## src/rtl/div_ratio_ctrl.sv

```systemverilog
// Ratio control ahead of the odd/even divider cores: validates a requested ratio,
// maps it to a load value and core select, and sequences divider reset/enable and lock.
`ifndef SIZE
`define SIZE 8
`endif

module div_ratio_ctrl #(
   parameter int unsigned SETTLE_EXTRA = 2
) (
   input  logic             clk,
   input  logic             reset,
   input  logic             run_en,
   input  logic             req_valid,
   input  logic [`SIZE-1:0] req_ratio,
   output logic             req_ready,
   output logic [`SIZE-1:0] P,
   output logic             odd_sel,
   output logic             div_reset,
   output logic             div_enable,
   output logic             locked,
   output logic             err
);

   localparam int unsigned W  = `SIZE;
   localparam int unsigned CW = W + 1;

   typedef enum logic [1:0] {IDLE, APPLY, SETTLE, RUN} state_t;

   state_t        state, state_nxt;
   logic [W-1:0]  ratio_q, ratio_nxt, p_nxt;
   logic [CW-1:0] cnt_q, cnt_nxt;
   logic          odd_nxt, rdy_nxt, drst_nxt, err_nxt;
   logic          en_q, en_nxt, lock_q, lock_nxt;
   logic          accept, legal;

   assign accept = req_valid & req_ready;
   assign legal  = (req_ratio >= W'(2));

   // State register
   always_ff @(posedge clk or posedge reset) begin
      if (reset) state <= IDLE;
      else       state <= state_nxt;
   end

   // Next state and next values of every registered output
   always_comb begin
      state_nxt = state;
      ratio_nxt = ratio_q;
      p_nxt     = P;
      odd_nxt   = odd_sel;
      cnt_nxt   = cnt_q;
      err_nxt   = 1'b0;
      case (state)
         IDLE, RUN: begin
            if (accept) begin
               if (!legal) begin
                  err_nxt = 1'b1;
               end else if ((state == IDLE) || (req_ratio != ratio_q)) begin
                  state_nxt = APPLY;
                  ratio_nxt = req_ratio;
                  odd_nxt   = req_ratio[0];
                  p_nxt     = req_ratio[0] ? req_ratio : (req_ratio >> 1);
               end
            end
         end
         APPLY: begin
            cnt_nxt   = CW'(ratio_q) + CW'(SETTLE_EXTRA);
            state_nxt = SETTLE;
         end
         SETTLE: begin
            if (run_en) begin
               cnt_nxt = cnt_q - CW'(1);
               if (cnt_q == CW'(1)) state_nxt = RUN;
            end
         end
         default: state_nxt = IDLE;
      endcase
      rdy_nxt  = (state_nxt == IDLE) || (state_nxt == RUN);
      drst_nxt = (state_nxt == IDLE) || (state_nxt == APPLY);
      en_nxt   = (state_nxt == SETTLE) || (state_nxt == RUN);
      lock_nxt = (state_nxt == RUN);
   end

   // Output and datapath registers
   always_ff @(posedge clk or posedge reset) begin
      if (reset) begin
         ratio_q   <= '0;
         cnt_q     <= '0;
         P         <= '0;
         odd_sel   <= 1'b0;
         req_ready <= 1'b1;
         div_reset <= 1'b1;
         en_q      <= 1'b0;
         lock_q    <= 1'b0;
         err       <= 1'b0;
      end else begin
         ratio_q   <= ratio_nxt;
         cnt_q     <= cnt_nxt;
         P         <= p_nxt;
         odd_sel   <= odd_nxt;
         req_ready <= rdy_nxt;
         div_reset <= drst_nxt;
         en_q      <= en_nxt;
         lock_q    <= lock_nxt;
         err       <= err_nxt;
      end
   end

   // Global run enable gates the core enable and lock without a cycle of lag
   assign div_enable = en_q & run_en;
   assign locked     = lock_q & run_en;

endmodule
```

## config.mk

```make
export PLATFORM = ihp-sg13g2
export DESIGN_NAME = div_ratio_ctrl
export DESIGN_NICKNAME = d
export VERILOG_FILES = /design/src/rtl/div_ratio_ctrl.sv
export SDC_FILE = /design/constraint.sdc
export NUM_CORES = 1
export LEC_CHECK = 0
export BUFFER_PORTS_ARGS = -buffer_cell sg13g2_buf_2
export CORE_MARGIN = 24
export CORE_UTILIZATION = 40
export CTS_BUF_LIST = sg13g2_buf_8
export DETAILED_ROUTE_END_ITERATION = 10
export PLACE_DENSITY = 0.7
export SLEW_MARGIN = 15
export SYNTH_ARGS = -nofsm -noshare
export SYNTH_HDL_FRONTEND = slang
export SYNTH_SLANG_ARGS = --single-unit
export TNS_END_PERCENT = 10
```

## constraint.sdc

```tcl
create_clock -name clk -period 1.6 [get_ports clk]
set_clock_uncertainty 0.1 [all_clocks]
set_input_delay 0.16 -clock clk [delete_from_list [all_inputs] [get_ports clk]]
set_output_delay 0.16 -clock clk [all_outputs]
set_load 0.005 [all_outputs]
```

==> metrics.cfg, run 1 <==
[hold_path]
hp-start = req_valid
hold-path-endpoint = err$_DFF_PP0_
min_path_cells = 3
worstHoldPathType = in2reg

[final_layout]
final_area_mm2 = 0.003710
drive_gt1_share_pct = 20.69
multi_input_area_mm2 = 0.001562
fin_nets = 245
syn_to_final_growth_pct = 13.49
n_fill_cell = 483
n_antenna_cell = 0
seq_area_mm2 = 0.001519

[cts]
cts_resized = 0
root_buffer = buf_8
h-tree-depth = 3
ctsHoldBuffers = 0
clock_path_buffers = 2
clkTransAtPathRegs_ns = 0.02
numCtsBuffers = 9
clk_latency_ns = 0.17
cts_sinks = 31
cts_tree = built
post-cts-setup-buffers = 0

[setup_path]
path_cells = xnor2_1 -> nand4_1 -> o21ai_1 -> a21o_1 -> buf_1 -> mux2_2
ff2ff_setup_slack_ns = 0.17
cp_max_fo = 5
cp_slowest_cell = dfrbpq_1
worst-setup-path-type = reg2reg
reg2reg_depth = 6
r2r-end = P[5]$_DFFE_PP0P_
r2r-start = ratio_q[0]$_DFFE_PP0P_
critPathRequiredTime_ns = 1.55
end_kind = flip-flop
cp-start-kind = flip-flop
critPathArrivalTime_ns = 1.38
cp_slowest_stage_delay_ns = 0.23

[sta]
fin_crit_sh_pct = 89.39
min_period_ns = 1.430
worst_slew_pin_slew_ns = 0.2847
drv_fanout = 0
finalHoldViolCount = 0
maxSlewHeadroom_pct = 88.65
slew_violations = 0
max_freq_ghz = 0.6992
finalSetupViolCount = 0
rsz0062_at_grt = no
fin_tns_setup_ns = 0

[global_route]
top_usage_layer = Metal2
grt_max_degree = 9
use_metal3_pct = 7.156
grt_pass1_wl_um = 9568
overflow = 0
track_usage_pct = 4.534
grt_pass1_vias = 1500
antenna_found_initial = 0
use_metal2_pct = 11.47
grtUsagemetal4_pct = 0

[floorplanning]
pin_count = 26
die-width_um = 138.4
start_util_pct = 41.67
die_h_um = 138.4
die_area_mm2 = 0.01916
rows = 23
coreArea_mm2 = 0.007845
nWellTaps = 0

[drt]
drt-wirelength-per-cell_um = 25.72
drc_errors = 0
vias_per_cell = 6.203
drt-initial-drc-count = 70
drtPass1Iterations = 4
ant_nets = 0
vias = 1439
wl_um = 5968

[flow_run]
maxCapViolations = 0

[synth]
synth_xor_xnor_area_share_pct = 5.328
synth_ff_type = dfrbpq_1
synth_simple_gate_area_share_pct = 18.04
synth-seq-cells = 31
syn-cell-area_mm2 = 0.003270
synthDistinctLibCells = 28
yosysWarnings = 1
synth_fp_nets = 197
yosysSeqAreaShare_pct = 46.45
postSynthAreaPerCell_um2 = 17.67
synthCells = 185
synth_comb_area_leader = simple AND/OR/NAND/NOR gates
synth-compound-area-share_pct = 12.76
synth.area.mux_share_pct = 11.65

[placement]
dp_hpwl_um = 4637
io_buffers = 25
placed_cell_area_mm2 = 0.003493
routabilityCongestion = 0.4879

[power_and_ir_drop]
peakVddDrop_mv = 7.805
p_leak_nw = 274.9
pwr_density_cell_mw_per_mm2 = 820.8

[status]
outcome = finished, final reports clean

[worst max-delay path, delay by kind of cell (launching register included)]
family / cells / cell delay, ns
compound gates: 2 / 0.32
flops: 1 / 0.23
mux: 1 / 0.21
buf+inv: 1 / 0.18
simple gates: 1 / 0.16
xor+xnor: 1 / 0.12
[cells by family (layout without fill, tap and decap cells)]
kind of cell / count (synthesis) / in the layout
flops: 31 / 31
buf+inv: 15 / 62
compound gates: 42 / 42
xor+xnor: 12 / 12
mux: 20 / 20
simple gates: 65 / 65
[synth_stat cells (6+ instances only)]
master,n,area [um2]
a21oi_1,13,117.9
a21o_1,7,88.91
mux2_1,10,181.4
dfrbpq_1,31,1519
nor2b_1,6,54.43
nand2_1,7,50.80
nor2_1,12,87.09
inv_1,7,38.10
o21ai_1,18,163.3
nand3_1,11,99.79
xnor2_1,11,159.7
and2_1,6,54.43
mux2_2,10,199.6
[worst max-delay path by stage]
stage,from,to,slack (ns)
4_1_cts,ratio_q[5]$_DFFE_PP0P_,P[5]$_DFFE_PP0P_,0.17
3_3_place_gp,req_ratio[3],P[5]$_DFFE_PP0P_,0.14
3_5_place_dp,req_ratio[3],P[3]$_DFFE_PP0P_,0.12
2_1_floorplan,ratio_q[1]$_DFFE_PP0P_,ratio_q[1]$_DFFE_PP0P_,0.28
5_1_grt,ratio_q[5]$_DFFE_PP0P_,P[4]$_DFFE_PP0P_,0.09
6_report,ratio_q[0]$_DFFE_PP0P_,P[5]$_DFFE_PP0P_,0.17
[report_power, final]
part / switching (mW) / internal (mW)
registers: 0.149 / 1.48
clock network: 0.208 / 0.413
logic: 0.387 / 0.410
[registers in the layout, indices dropped and copies added (netlist names)]
register / flops
P: 8
cnt_q: 9
div_reset: 1
en_q: 1
err: 1
lock_q: 1
ratio_q: 8
req_ready: 1
state: 1
[placed cells by master, fill, tap and decap left out, types with 2 or more instances in the layout]
master    synthesis  layout
a21oi_1          13      13
nor2b_1           6       6
o21ai_1          18      18
nand4_1           2       2
buf_8             1       9
mux2_2           10      10
or2_2             3       3
nor4_1            4       4
nand3_1          11      11
buf_2             0      26
nand2_1           7       7
nor2_1           12      12
and4_1            2       2
and2_1            6       6
xnor2_1          11      11
buf_1             5      19
inv_1             7       8
nor3_1            4       4
mux2_1           10      10
a21o_1            7       7
a22oi_1           3       3
nand2b_1          4       4
dfrbpq_1         31      31
or2_1             2       2
[layer usage]
layer | vias up | share of wire (%) | routed length, um
Metal1 | 774 | - | -
Metal2 | 647 | 54 | 3205
Metal3 | 18 | 44 | 2652
Metal4 | 0 | 1.8 | 110
Metal5 | - | 0 | 0
[final cells by class]
type | count | share of cell area, %
timing repair buffer | 45 | 10.07
multi-input combinational | 139 | 42.10
inverter | 7 | 1.027
clock inverter | 1 | 0.1467
sequential | 31 | 40.93
clock buffer | 9 | 5.721
[per-stage QoR]
step                      power [mW]  utilization [%]  setup slack [ns]  hold WS [ns]  std cells
after floorplan                2.152                -            0.2789        0.1689        185
after global placement         2.412            44.52            0.1357        0.2005        222
after detailed placement       2.432            44.52            0.1245        0.2024        222
after CTS                      3.068            47.29            0.1657        0.1050        232
after global routing           3.227            47.29           0.08831        0.1182        232
final                          3.046            47.29            0.1698        0.1150        232
Power figures use the tool's default switching activity.
==> run 2: changes to the inputs <==
GPL_TIMING_DRIVEN = 0   (was unset)
==> run 2 against run 1 <==
Compared with the run above: hold slack worse by 0.0046 ns; final cell count rose by 0.43%; sequential power barely moved; global-route usage about the same; register-to-register slack got worse by 0.08 ns; sequential share of layout area down 1.0 points.
==> metrics.cfg, run 2 (synthesis results as in run 1) <==
[drt]
wl_um = 6010
vias_per_cell = 6.227
metal2Wirelength_um = 3049
vias = 1451
drtPass1Iterations = 4
routed-wl-metal3_um = 2780
drc_errors = 0
wl_metal4_um = 157
ant_nets = 0
drt-wirelength-per-cell_um = 25.79
drt-initial-drc-count = 49

[floorplanning]
die_h_um = 138.4
rows = 23
die-width_um = 138.4
pin_count = 26
start_util_pct = 41.67
nWellTaps = 0
coreArea_mm2 = 0.007845
die_area_mm2 = 0.01916

[sta]
worst_slew_pin_slew_ns = 0.2524
worst_hold_slack_ns = 0.1104
maxSlewHeadroom_pct = 89.94
slew_violations = 0
fin_crit_sh_pct = 94.13
worst_slack_ns = 0.09398
drv_fanout = 0
min_period_ns = 1.506
finalHoldViolCount = 0
rsz0062_at_grt = no
max_freq_ghz = 0.6640
fin_tns_setup_ns = 0
finalSetupViolCount = 0

[global_route]
use_metal2_pct = 10.90
antenna_found_initial = 0
grtUsagemetal4_pct = 0
top_usage_layer = Metal2
grt_pass1_wl_um = 9698
track_usage_pct = 4.570
overflow = 0
grt_pass1_vias = 1567
grt_max_degree = 9
use_metal3_pct = 7.722

[setup_path]
r2r-start = ratio_q[0]$_DFFE_PP0P_
worst-setup-path-type = reg2reg
end_kind = flip-flop
r2r-end = ratio_q[2]$_DFFE_PP0P_
cp-start-kind = flip-flop
critPathArrivalTime_ns = 1.45
cp_max_fo = 8
path_depth = 8
cp_slowest_cell = dfrbpq_1
crit_family = compound AO/OA/AOI/OAI gates
startpoint = ratio_q[0]$_DFFE_PP0P_
crit_buf_inv = 3
path_cells = xnor2_1 -> nand4_1 -> o21ai_1 -> a21o_1 -> buf_8 -> buf_16 -> buf_4 -> mux2_1
reg2reg_depth = 8
ff2ff_setup_slack_ns = 0.09
critPathRequiredTime_ns = 1.55
crit_path_end = ratio_q[2]$_DFFE_PP0P_
cp_slowest_stage_delay_ns = 0.23

[final_layout]
reg_top3 = cnt_q x9, P x8, ratio_q x8
final_common_cell = dfrbpq_1
fin_nets = 246
n_antenna_cell = 0
syn_to_final_growth_pct = 16.87
largest_reg_flops = 9
top_register = cnt_q
drive_gt1_share_pct = 23.18
layout.cells.non_filler = 233
layout_common_cells = 28 x dfrbpq_1, 25 x buf_2, 18 x o21ai_1, 17 x buf_1, 13 x a21oi_1

[placement]
routabilityCongestion = 0.4870
placedCellCount = 221
pre_cts_slack_ns = -0.3360
io_buffers = 24
dp_hpwl_um = 4612

[hold_path]
hp-start = req_valid
worstHoldPathType = in2reg
min_path_cells = 3

[status]
outcome = finished, final reports clean

[power_and_ir_drop]
pwr_density_cell_mw_per_mm2 = 798.7
peakVddDrop_mv = 4.011
p_leak_nw = 275.0
p_total_mw = 3.052

[flow_run]
maxCapViolations = 0

[cts]
clock_path_buffers = 2
clkTransAtPathRegs_ns = 0.02
root_buffer = buf_8
ctsHoldBuffers = 0
clk_latency_ns = 0.17
numCtsBuffers = 9
h-tree-depth = 3
cts_tree = built
cts_sinks = 31

## run 2: per-layer routing
metal	part of all wire, %	vias up
Metal5	0.37	-
Metal4	2.6	2
Metal3	46	26
Metal2	51	645
Metal1	-	778
## run 2: what timing repair did
action | in CTS | in global routing
endpoints found under the setup margin | 8 | 8
pin swaps | 2 | 2
setup buffers | 2 | 0
resized for setup | 2 | 4
## run 2: how the worst min path moves through the flow
stage                                         to  slack [ns]
after global placement      cnt_q[2]$_DFFE_PP0P_        0.20
after global routing      ratio_q[4]$_DFFE_PP0P_        0.12
after detailed placement    cnt_q[2]$_DFFE_PP0P_        0.20
after CTS                          err$_DFF_PP0_        0.10
final                              err$_DFF_PP0_        0.11
after floorplan                    err$_DFF_PP0_        0.17
## run 2: cell type report
class | instances | area [um2]
buffer | 8 | 150.6
clock buffer | 9 | 212.3
clock inverter | 1 | 5.443
fill | 459 | 4024
inverter | 7 | 38.10
multi-input combinational | 139 | 1562
sequential | 31 | 1524
timing repair buffer | 38 | 328.4
## run 2: where the power goes
group          internal (mW)  total (mW)  switching (mW)
combinational          0.414       0.762           0.348
sequential              1.49        1.66           0.177
clock                  0.413       0.627           0.214
## run 2: worst register-to-register path, delay by kind of cell (launching register included)
family / cells / stage delay [ns]
simple gates: 1 / 0.17
xor+xnor: 1 / 0.12
flops: 1 / 0.23
buf+inv: 3 / 0.29
mux: 1 / 0.17
compound gates: 2 / 0.31
## run 2: metrics by stage
stage | area [um2] | utilization [%]
after floorplan | 3270 | -
after global placement | 3487 | 44.45
after detailed placement | 3574 | 45.56
after CTS | 3810 | 48.57
after global routing | 3821 | 48.70
final | 3821 | 48.70
